--- config.mk ---
export PLATFORM = asap7
export DESIGN_NAME = ps2_msg_tx_ctrl
export DESIGN_NICKNAME = d
export VERILOG_FILES = /design/src/rtl/ps2_msg_tx_ctrl.sv
export SDC_FILE = /design/constraint.sdc
export NUM_CORES = 1
export LEC_CHECK = 0
export BUFFER_PORTS_ARGS = -buffer_cell BUFx4_ASAP7_75t_R
export CAP_MARGIN = 20
export CORE_ASPECT_RATIO = 0.75
export CORE_MARGIN = 1.5
export CORE_UTILIZATION = 40
export CORNER = TC
export DETAILED_ROUTE_END_ITERATION = 10
export SLEW_MARGIN = 10
export SYNTH_ARGS = -nofsm -noshare
export SYNTH_HDL_FRONTEND = slang
export SYNTH_SLANG_ARGS = --single-unit
export TNS_END_PERCENT = 100
--- constraint.sdc ---
# times in ps, capacitances in fF
create_clock -name clock -period 410 [get_ports clock]
set_input_delay 41 -clock clock [delete_from_list [all_inputs] [get_ports clock]]
set_output_delay 41 -clock clock [all_outputs]
set_load 5 [all_outputs]
--- src/rtl/ps2_msg_tx_ctrl.sv ---
// ps2_msg_tx_ctrl: builds a fixed-length keyboard message from ASCII
// keystrokes, then hands it to the GPIO link and waits for completion.
//
// Handshake with the link: data_ready is high only in SEND. While it is high,
// message_out and msg_len do not change. The link raises link_done (a level)
// when the transfer is complete. The controller then clears the buffer and
// waits in RELEASE until link_done falls, so that a done held high cannot
// start a second transfer.
module ps2_msg_tx_ctrl #(
  parameter int          MAX_CHARS      = 16,
  parameter logic [7:0]  DEL_CODE       = 8'd127,
  parameter int          TIMEOUT_CYCLES = 1024
) (
  input  logic                             clock,
  input  logic                             reset,
  input  logic                             char_valid,
  input  logic [7:0]                       char_ascii,
  input  logic                             send_req,
  input  logic                             link_done,
  output logic                             data_ready,
  output logic [8*MAX_CHARS-1:0]           message_out,
  output logic [$clog2(MAX_CHARS+1)-1:0]   msg_len,
  output logic [1:0]                       fsm_state,
  output logic                             char_drop,
  output logic                             send_ok,
  output logic                             send_timeout
);

  localparam int LW = $clog2(MAX_CHARS + 1);
  localparam int CW = (TIMEOUT_CYCLES > 1) ? $clog2(TIMEOUT_CYCLES) : 1;
  localparam logic [LW-1:0] FULL = LW'(MAX_CHARS);
  localparam logic [CW-1:0] LAST = CW'(TIMEOUT_CYCLES - 1);

  typedef enum logic [1:0] {
    COLLECT = 2'b00,
    SEND    = 2'b01,
    RELEASE = 2'b10,
    UNUSED  = 2'b11
  } state_t;

  state_t          state_q, state_d;
  logic [7:0]      buf_q [MAX_CHARS];
  logic [7:0]      buf_d [MAX_CHARS];
  logic [LW-1:0]   len_q, len_d;
  logic [CW-1:0]   cnt_q, cnt_d;
  logic            drop_d, ok_d, to_d, ready_d;
  logic [LW-1:0]   len_m1;

  assign len_m1 = len_q - LW'(1);

  // Next-state, buffer edits and pulse outputs for the coming cycle.
  always_comb begin
    state_d = state_q;
    buf_d   = buf_q;
    len_d   = len_q;
    cnt_d   = cnt_q;
    drop_d  = 1'b0;
    ok_d    = 1'b0;
    to_d    = 1'b0;
    case (state_q)
      COLLECT: begin
        if (char_valid) begin
          if (char_ascii == DEL_CODE) begin
            // DEL on an empty buffer does nothing and is not a drop.
            if (len_q != '0) begin
              for (int i = 0; i < MAX_CHARS; i++)
                if (LW'(i) == len_m1) buf_d[i] = 8'h00;
              len_d = len_m1;
            end
          end else if (len_q != FULL) begin
            for (int i = 0; i < MAX_CHARS; i++)
              if (LW'(i) == len_q) buf_d[i] = char_ascii;
            len_d = len_q + LW'(1);
          end else begin
            drop_d = 1'b1;
          end
        end
        // The same-cycle char counts, so test the updated length.
        if (send_req && (len_d != '0)) begin
          state_d = SEND;
          cnt_d   = '0;
        end
      end
      SEND: begin
        drop_d = char_valid;
        if (link_done) begin
          for (int i = 0; i < MAX_CHARS; i++) buf_d[i] = 8'h00;
          len_d   = '0;
          ok_d    = 1'b1;
          state_d = RELEASE;
        end else if ((TIMEOUT_CYCLES != 0) && (cnt_q == LAST)) begin
          to_d    = 1'b1;
          state_d = COLLECT;
        end else begin
          cnt_d = cnt_q + CW'(1);
        end
      end
      RELEASE: begin
        drop_d = char_valid;
        if (!link_done) state_d = COLLECT;
      end
      default: state_d = COLLECT;
    endcase
    ready_d = (state_d == SEND);
  end

  // State, buffer and registered outputs; reset clears everything.
  always_ff @(posedge clock) begin
    if (reset) begin
      state_q      <= COLLECT;
      buf_q        <= '{default: 8'h00};
      len_q        <= '0;
      cnt_q        <= '0;
      data_ready   <= 1'b0;
      char_drop    <= 1'b0;
      send_ok      <= 1'b0;
      send_timeout <= 1'b0;
    end else begin
      state_q      <= state_d;
      buf_q        <= buf_d;
      len_q        <= len_d;
      cnt_q        <= cnt_d;
      data_ready   <= ready_d;
      char_drop    <= drop_d;
      send_ok      <= ok_d;
      send_timeout <= to_d;
    end
  end

  // Slot 0 (first char) sits in the most significant byte.
  for (genvar g = 0; g < MAX_CHARS; g++) begin : g_pack
    assign message_out[8*(MAX_CHARS-g)-1 -: 8] = buf_q[g];
  end

  assign msg_len   = len_q;
  assign fsm_state = state_q;

endmodule

==> impl_metrics.tcl, run 1 <==
set metrics [dict create \
    drcViolationCount 0 \
    grt_pass1_vias 6705 \
    synth_top_cell_by_area "DFFHQNx1" \
    wire_per_inst_um 2.41 \
    drv_slew 0 \
    crit_slowest_cell "DFFHQNx1" \
    synth_top_area_frac 0.434 \
    hold_start "link_done" \
    num_antenna_cells 0 \
    grt_max_degree 111 \
    crit_path_end "message_out[46]" \
    start_kind "flip-flop" \
    timing.final.crit_share 0.925 \
    syn_to_final_growth_pct 22.7 \
    post_dp_cell_area_um2 115 \
    synth_comb_area_leader "compound AO/OA/AOI/OAI gates" \
    core_area_um2 245 \
    crit_type "flip-flop to flip-flop" \
    cts_sinks 148 \
    numCtsBuffers 17 \
    m2_usage 0.211 \
    drv_cap 0 \
    yosys-top-cells-count "INVx1, DFFHQNx1, OA211x2, AO21x1, NAND2x1" \
    r2r_cells 8 \
    utilization 0.498 \
    clock_latency_ps 86 \
    grt_setup_unrepaired "no" \
    num_vias 7779 \
    p_per_area_nw_per_um2 12300 \
    nNetsFinal 955 \
    max_stage_delay_ps 72 \
    io_pins 152 \
    netlist_area_um2 99.4 \
    dieArea_um2 353 \
    ys_seq_area_frac 0.434 \
    grt_first_pass_wirelength_mm 3.84 \
    ir_worst_vdd_uv 3370 \
    ys.flop_type "DFFHQNx1" \
    path_cells "AND4x1 -> AND3x1 -> NAND2x1 -> OA211x2 -> BUFx6f -> BUFx3 -> AO21x1 -> OA211x2" \
    fin_area_um2 122 \
    floorplan.initialDensity 0.406 \
    synth-simple-area-share 0.141 \
    clock-skew-final_ps 6.75 \
    setup_violations 0 \
    worstPathArrival_ps 455 \
    synth.area.top_cells "DFFHQNx1, OA211x2, AO21x1" \
    synth_seq_cells 148 \
    gr-max-usage-layer "M2" \
    routed_wl_mm 2.54 \
    cts.repair.resized 0 \
    status "completed" \
    finalCriticalPeriod_ps 379 \
    avgSynthCellArea_um2 0.123 \
    cp-startpoint "msg_len[3]" \
    slew_headroom 0.504 \
    cts_tree "done" \
    use_m3 0.150 \
    portBuffers 151 \
    hold_viol 0 \
    gr-total-overflow 0 \
    fin_cells 1055 \
    drive_gt1_frac 0.405 \
    fp.dieH_um 16.7 \
    wl_m3_mm 1.13 \
    synth_xor_xnor_area_share 0.00161 \
    end_kind "flip-flop" \
    synthesis.nets 818 \
    ant_nets 0 \
    die_w_um 21.2 \
    m2_length_mm 1.10 \
    syn_inst 805 \
    crit_path_frequent_cell "OA211x2" \
    dr.pass1.iters 4 \
    place_hpwl_mm 1.75 \
    yosysMostFrequentCell "INVx1" \
    synth_fa_ha_area_frac 0 \
    cts.htree.levels 4 \
    clock_tree.root_cell "BUFx4" \
    reg2reg_to "message_out[46]" \
    ff2ff_setup_slack_ps 31 \
    drt_iter0_markers 230 \
    hp-class "primary input to flip-flop" \
    dp.cells 1019 \
    cts_setup_buffers 0 \
    globalplace.congestion 0.556 \
    ys_warn_count 1 \
    crit_fanout 17 \
    final.setup.tns_ps 0 \
    std_cell_rows 50 \
    routed_via_density 7.37 \
    grtUsageTotal 0.0856 \
    synth_async_sr_flop_share 0 \
    yosysUniqueCellTypes 30 \
    critPathRequiredTime_ps 486 \
    clockBufferDepth 2 \
    max_freq_ghz 2.64 \
    worstMarginPinSlew_ps 159 \
    reg2reg_from "msg_len[3]" \
    clk_pin_slew_ps 17 \
    route.m4.wl_um 235 \
    worst_hold_slack_ps 5.57 \
    synth-compound-area-share 0.300 \
    m4_usage 0.0355 \
    power.leakage_nw 125 \
]
==> through the flow <==
stage | total power [mW] | setup WS (ps)
final | 1.50 | 30.9
after global routing | 1.54 | 21.9
after CTS | 1.51 | 37.2
after detailed placement | 1.07 | 10.6
after global placement | 1.07 | 11.7
after floorplan | 0.939 | 56.9
==> per-layer routing <==
metal | vias up | part of all wire
M3 | 481 | 0.44
M4 | 110 | 0.092
M1 | 3006 | -
M5 | 0 | 0.031
M6 | 0 | 0
M7 | - | 0
M2 | 4182 | 0.43
==> critical path: cells and delay by family, from the launching register on <==
family / cells / cell delay (ps)
AOI/OAI and AO/OA: 3 / 124
buffers and inverters: 2 / 70
DFF: 1 / 72
and+or+nand+nor: 3 / 97
==> repair_timing <==
action | in CTS | in global routing
endpoints found under the setup margin | 0 | 0
endpoints found under the hold margin | 6 | 0
hold buffers | 4 | 0
==> kinds of logic (layout without fill, tap and decap cells) <==
group	count (synthesis)	after routing
AO/OA/AOI/OAI	281	281
XOR/XNOR	1	1
buffers and inverters	221	371
flip-flops	148	148
AND/OR/NAND/NOR	154	154
==> state kept, by name (all words and copies together) (netlist names) <==
name          cells
send_ok           1
msg_len           5
char_drop         1
message_out     128
cnt_q            10
data_ready        1
fsm_state         1
send_timeout      1
==> cells in the final DEF (no fill, tap or decap), types with 7 or more instances in the layout <==
cell | synthesis | routed
OR3x1 | 9 | 9
OAI21x1 | 9 | 9
OR4x1 | 7 | 7
OA21x2 | 7 | 7
BUFx3 | 4 | 25
AND2x2 | 21 | 21
NAND2x1 | 61 | 61
OR2x2 | 7 | 7
AO21x1 | 111 | 111
AND4x1 | 7 | 7
OAI22x1 | 7 | 7
BUFx10 | 0 | 18
AO32x1 | 7 | 7
OA211x2 | 131 | 131
BUFx4 | 0 | 152
INVx1 | 154 | 153
AND3x1 | 23 | 23
DFFHQNx1 | 148 | 148
NOR2x1 | 9 | 9
==> how the worst min path moves through the flow <==
| stage | end | slack (ps) | cells after the start |
|---|---|---|---|
| after floorplan | send_ok | 48 | 1 |
| after global placement | cnt_q[2] | 57 | 1 |
| after detailed placement | cnt_q[6] | 58 | 1 |
| after CTS | send_ok | 7 | 3 |
| after global routing | send_ok | 2 | 3 |
| final | send_ok | 6 | 3 |
==> where the power goes <==
| part | internal [mW] | switching, mW |
|---|---|---|
| clock network | 0.252 | 0.194 |
| registers | 0.521 | 0.0247 |
| logic | 0.227 | 0.282 |
| total | 1.00 | 0.501 |
==> layout make-up <==
class	count	area [um^2]
clock buffers	21	4.56
flip-flops and latches	148	43.2
well taps	100	2.92
inverters	154	6.75
multi-input cells	436	44.0
clock inverters	11	1.85
fillers	1266	123
repair buffers	185	18.7
No activity file was read; power rests on OpenSTA's default activity.
==> run 2: changes to the inputs <==
ABC_AREA = 1   (was default)
clock period = 480 ps   (was 410 ps; I/O delays follow)
==> impl_metrics.tcl, run 2 <==
set metrics [dict create \
    status "completed" \
    layout_common_cells "INVx1, BUFx4, DFFHQNx1" \
    ys.flop_type "DFFHQNx1" \
    synth.area.top_cells "DFFHQNx1, AOI211x1, NOR2x1" \
    max_stage_delay_ps 92 \
    place_hpwl_mm 1.89 \
    reg2reg_to "message_out[95]" \
    routed_via_density 6.71 \
    power.leakage_nw 123 \
    avgSynthCellArea_um2 0.131 \
    cts_tree "done" \
    route.m4.wl_um 231 \
    reg2reg_from "msg_len[3]" \
    drive_gt1_frac 0.292 \
    die_w_um 22.6 \
    fp.dieH_um 17.7 \
    floorplan.initialDensity 0.405 \
    clk_pin_slew_ps 16 \
    largest_reg_flops 128 \
    syn_to_final_growth_pct 15.9 \
    num_antenna_cells 0 \
    clock_tree.root_cell "BUFx4" \
    end_kind "flip-flop" \
    synth_seq_cells 148 \
    utilization 0.469 \
    start_kind "flip-flop" \
    ys_seq_area_frac 0.373 \
    dieArea_um2 401 \
    cp-startpoint "msg_len[3]" \
    power.total_mw 1.14 \
    drcViolationCount 0 \
    synth_async_sr_flop_share 0 \
    p_per_area_nw_per_um2 8500 \
    setup_ws_ps 80.7 \
    worstPathArrival_ps 464 \
    routed_wl_mm 2.53 \
    clockBufferDepth 2 \
    dr.pass1.iters 4 \
    max_freq_ghz 2.50 \
    setup_violations 0 \
    grt_max_degree 57 \
    register_area_um2 43.2 \
    grt_setup_unrepaired "no" \
    cts.htree.levels 4 \
    hold_start "link_done" \
    drv_cap 0 \
    crit_path_end "message_out[95]" \
    synth_top_cell_by_area "DFFHQNx1" \
    io_pins 152 \
    num_vias 7578 \
    yosys-top-cells-count "INVx1, DFFHQNx1, NOR2x1, AOI211x1, AOI21x1" \
    finalCriticalPeriod_ps 399 \
    std_cell_rows 54 \
    numCtsBuffers 17 \
    core_area_um2 286 \
    multi_input_area_um2 57.3 \
    netlist_area_um2 116 \
    portBuffers 151 \
    yosysUniqueCellTypes 35 \
    wire_per_inst_um 2.24 \
    grt_pass1_vias 6792 \
    grtUsageTotal 0.0766 \
    timing.final.crit_share 0.832 \
    critPathRequiredTime_ps 544 \
    synthesis.nets 899 \
    dpl_worst_slack_ps 82.1 \
    ff2ff_setup_slack_ps 81 \
    syn_inst 886 \
    wl_m3_mm 1.07 \
    ir_worst_vdd_uv 2770 \
    drt_iter0_markers 131 \
    clock-skew-final_ps 5.17 \
    ys_warn_count 1 \
    r2r_cells 10 \
    worst_hold_slack_ps 6.70 \
    gr-total-overflow 0 \
    yosysMostFrequentCell "INVx1" \
    hold_viol 0 \
    final.setup.tns_ps 0 \
    drv_slew 0 \
    synth_top_area_frac 0.373 \
    nNetsFinal 1021 \
    clock_latency_ps 84 \
    grt_first_pass_wirelength_mm 3.89 \
    crit_slowest_cell "DFFHQNx1" \
    m2_length_mm 1.17 \
    n_fill_cell 1463 \
    path_cells "NAND2x2 -> NOR2x2 -> NAND2x2 -> OAI21x1 -> NAND2x2 -> NAND3x2 -> INVx6 -> NAND2x2 -> NOR2x1 -> AOI211x1" \
    cts_sinks 148 \
    slew_headroom 0.533 \
    ant_nets 0 \
    worstMarginPinSlew_ps 149 \
    crit_type "flip-flop to flip-flop" \
    final_common_cell "INVx1" \
    globalplace.congestion 0.557 \
    hp-class "primary input to flip-flop" \
    crit_path_frequent_cell "NAND2x2" \
    crit_fanout 16 \
]
-- run 2: cell types whose count changed in the layout (fill, tap and decap cells not counted), sizes merged, moves of 12 or more --
cell    previous run  this run
AOI211             1        91
AOI21              4        50
AO21             111        28
OAI21              9        28
INV              162       184
BUF              206       194
NOR2               9       132
NAND3              0        12
OA211            131         8
OA21               7        32
-- run 2: final cells by class --
class	instances	area share
tap	108	0.0235
clock inverter	4	0.00239
inverter	180	0.0607
clock buffer	28	0.0387
timing repair buffer	166	0.126
sequential	148	0.322
multi-input combinational	495	0.427
-- run 2: how the worst min path moves through the flow --
stage          cells after the start  slack [ps]              end
2_1_floorplan                      1          51     fsm_state[1]
3_3_place_gp                       1          58  message_out[46]
3_5_place_dp                       1          58  message_out[42]
4_1_cts                            3           3     fsm_state[1]
5_1_grt                            3           1     fsm_state[1]
6_report                           3           7     fsm_state[1]
-- run 2: where the power goes --
part	switching (mW)	internal [mW]
Clock	0.144	0.222
Sequential	0.0257	0.428
Combinational	0.201	0.119
Total	0.371	0.768
-- run 2: metrics by stage --
| step | std cells | cell area [um^2] |
|---|---|---|
| after global placement | 1096 | 129 |
| final | 1129 | 134 |
| after detailed placement | 1096 | 129 |
| after global routing | 1129 | 134 |
| after CTS | 1129 | 134 |
| after floorplan | 886 | 116 |
-- run 2: logic make-up after synthesis --
family / Yosys count / synth area share
and+or+nand+nor: 251 / 0.212
buffers and inverters: 243 / 0.132
AOI/OAI and AO/OA: 241 / 0.279
DFF: 148 / 0.373
xor gates and xnor gates: 3 / 0.00416
-- run 2: routing by layer --
metal,vias to the layer above,share of wire,GRT usage
M7,-,0,0
M6,0,0,0
M5,0,0.024,0.0180
M4,97,0.091,0.0329
M3,369,0.42,0.129
M2,4047,0.46,0.198
M1,3065,-,-
-- run 2: critical path, delay by kind of cell (launching register included) --
kind,cells,cell delay [ps]
DFF,1,92
AOI/OAI and AO/OA,2,49
buffers and inverters,1,28
and+or+nand+nor,7,193
-- run 2: what timing repair did --
| action | CTS | global route |
|---|---|---|
| setup buffers | 0 | 0 |
| setup endpoints to repair | 0 | 0 |
| hold buffers | 1 | 0 |
| gates resized for setup | 0 | 0 |
| hold endpoints to repair | 2 | 0 |
==> run 3: changes to the inputs <==
ABC_AREA = 0   (was 1)
clock period = 340 ps   (was 480 ps; I/O delays follow)
==> impl_metrics.tcl, run 3 (synthesis gave the netlist of run 1 again) <==
set metrics [dict create \
    switching_share 0.331 \
    dr.pass1.iters 4 \
    crit_slowest_cell "DFFHQNx1" \
    max_stage_delay_ps 63 \
    use_m3 0.158 \
    globalplace.congestion 0.556 \
    slew_headroom 0.511 \
    clkPwrFrac 0.293 \
    io_pins 152 \
    timing.final.crit_share 0.977 \
    cts_tree "done" \
    grtUsageTotal 0.0865 \
    fin_area_um2 128 \
    m2_usage 0.212 \
    cts.htree.levels 4 \
    seq_power_share 0.352 \
    drcViolationCount 0 \
    crit_type "flip-flop to flip-flop" \
    grt_max_degree 74 \
    clockBufferDepth 2 \
    drv_slew 0 \
    final.setup.tns_ps 0 \
    ant_nets 0 \
    portBuffers 151 \
    grt_setup_unrepaired "no" \
    grt_first_pass_wirelength_mm 3.88 \
    power_switching_uw 618 \
    grt_pass1_vias 6897 \
    clk_pin_slew_ps 18 \
    drv_cap 0 \
    cp_top_family "compound AO/OA/AOI/OAI gates" \
    fp.dieH_um 16.7 \
    routed_wl_mm 2.60 \
    std_cell_rows 50 \
    end_kind "flip-flop" \
    cts_sinks 148 \
    gr-total-overflow 0 \
    dieArea_um2 353 \
    core_area_um2 245 \
    post_dp_cell_area_um2 121 \
    floorplan.initialDensity 0.406 \
    ir_worst_vdd_uv 4260 \
    p_per_area_nw_per_um2 14500 \
    status "completed" \
    largest_reg_flops 128 \
    hp-class "primary input to flip-flop" \
    syn_to_final_growth_pct 29.2 \
    gr-max-usage-layer "M2" \
    num_vias 7975 \
    setup_violations 0 \
    crit_fanout 15 \
    p_comb_frac 0.354 \
    wire_per_inst_um 2.34 \
    routed_via_density 7.16 \
    drt_iter0_markers 239 \
    finalCriticalPeriod_ps 332 \
    path_cells "AND4x2 -> AND3x4 -> NAND2x1 -> OA211x2 -> BUFx6f -> BUFx6f -> AO21x1 -> OA211x2" \
    max_freq_ghz 3.01 \
    hold_viol 0 \
    p_int_mw 1.25 \
    layout_common_cells "BUFx4, INVx1, DFFHQNx1" \
    drive_gt1_frac 0.447 \
    num_antenna_cells 0 \
    power.leakage_nw 136 \
    worstMarginPinSlew_ps 156 \
    numCtsBuffers 17 \
    die_w_um 21.2 \
    place_hpwl_mm 1.81 \
    nNetsFinal 1014 \
    m4_usage 0.0325 \
    clock_tree.root_cell "BUFx4" \
    clock_latency_ps 86 \
    start_kind "flip-flop" \
    clock-skew-final_ps 6.99 \
    critPathRequiredTime_ps 417 \
    final_common_cell "BUFx4" \
    critPathBufInv 2 \
    worstPathArrival_ps 409 \
]
==> run 3: layout make-up <==
type | count | area (um^2)
Fill cell | 1282 | 117
Tap cell | 100 | 2.92
Clock inverter | 11 | 1.87
Sequential cell | 148 | 43.2
Inverter | 154 | 6.78
Clock buffer | 21 | 4.65
Timing Repair Buffer | 243 | 24.4
Multi-Input combinational cell | 437 | 44.7
==> run 3: path summary, 6_finish.rpt <==
kind,to,slack (ps),startpoint,depth (start not counted)
max,message_out[44],8,msg_len[1],8
min,char_drop,5,char_valid,3
max reg2reg,message_out[44],8,msg_len[1],8
min reg2reg,cnt_q[6],59,cnt_q[6],1
==> run 3: worst min-delay path: stages <==
cell and delay, ps:
BUFx4 27, BUFx3 24, AND3x1 19
==> run 3: timing repair <==
action / 4_1_cts / 5_1_grt
setup buffers: 2 / 2
hold buffers: 4 / 0
pin swaps: 2 / 4
gates cloned: 0 / 2
hold endpoints to repair: 7 / 0
gates resized for setup: 2 / 7
setup endpoints to repair: 94 / 118
==> run 3: power by group through the flow <==
| stage | sequential [mW] | clock (mW) | combinational (mW) |
|---|---|---|---|
| floorplan | 0.673 | 0 | 0.461 |
| global placement | 0.677 | 0 | 0.652 |
| detailed placement | 0.676 | 0 | 0.653 |
| CTS | 0.658 | 0.550 | 0.658 |
| global route | 0.660 | 0.568 | 0.689 |
| finish | 0.658 | 0.547 | 0.661 |
==> run 3: routing by layer <==
metal  wire length (um)  vias to the layer above
M3                 1170                      489
M7                    0                        -
M1                    -                     3126
M4                  261                       99
M2                 1100                     4261
M5                   68                        0
M6                    0                        0
==> run 3: through the flow <==
| step | std cells | hold slack (ps) | total power [mW] | util | setup WS [ps] |
|---|---|---|---|---|---|
| after floorplan | 805 | 41.0 | 1.13 | - | -5.09 |
| after global placement | 1072 | 57.7 | 1.33 | 0.493 | -35.4 |
| after detailed placement | 1072 | 57.7 | 1.33 | 0.493 | -36.5 |
| after CTS | 1110 | 3.98 | 1.87 | 0.521 | 0.304 |
| after global routing | 1114 | 1.34 | 1.92 | 0.524 | 0.0464 |
| final | 1114 | 4.89 | 1.87 | 0.524 | 7.87 |
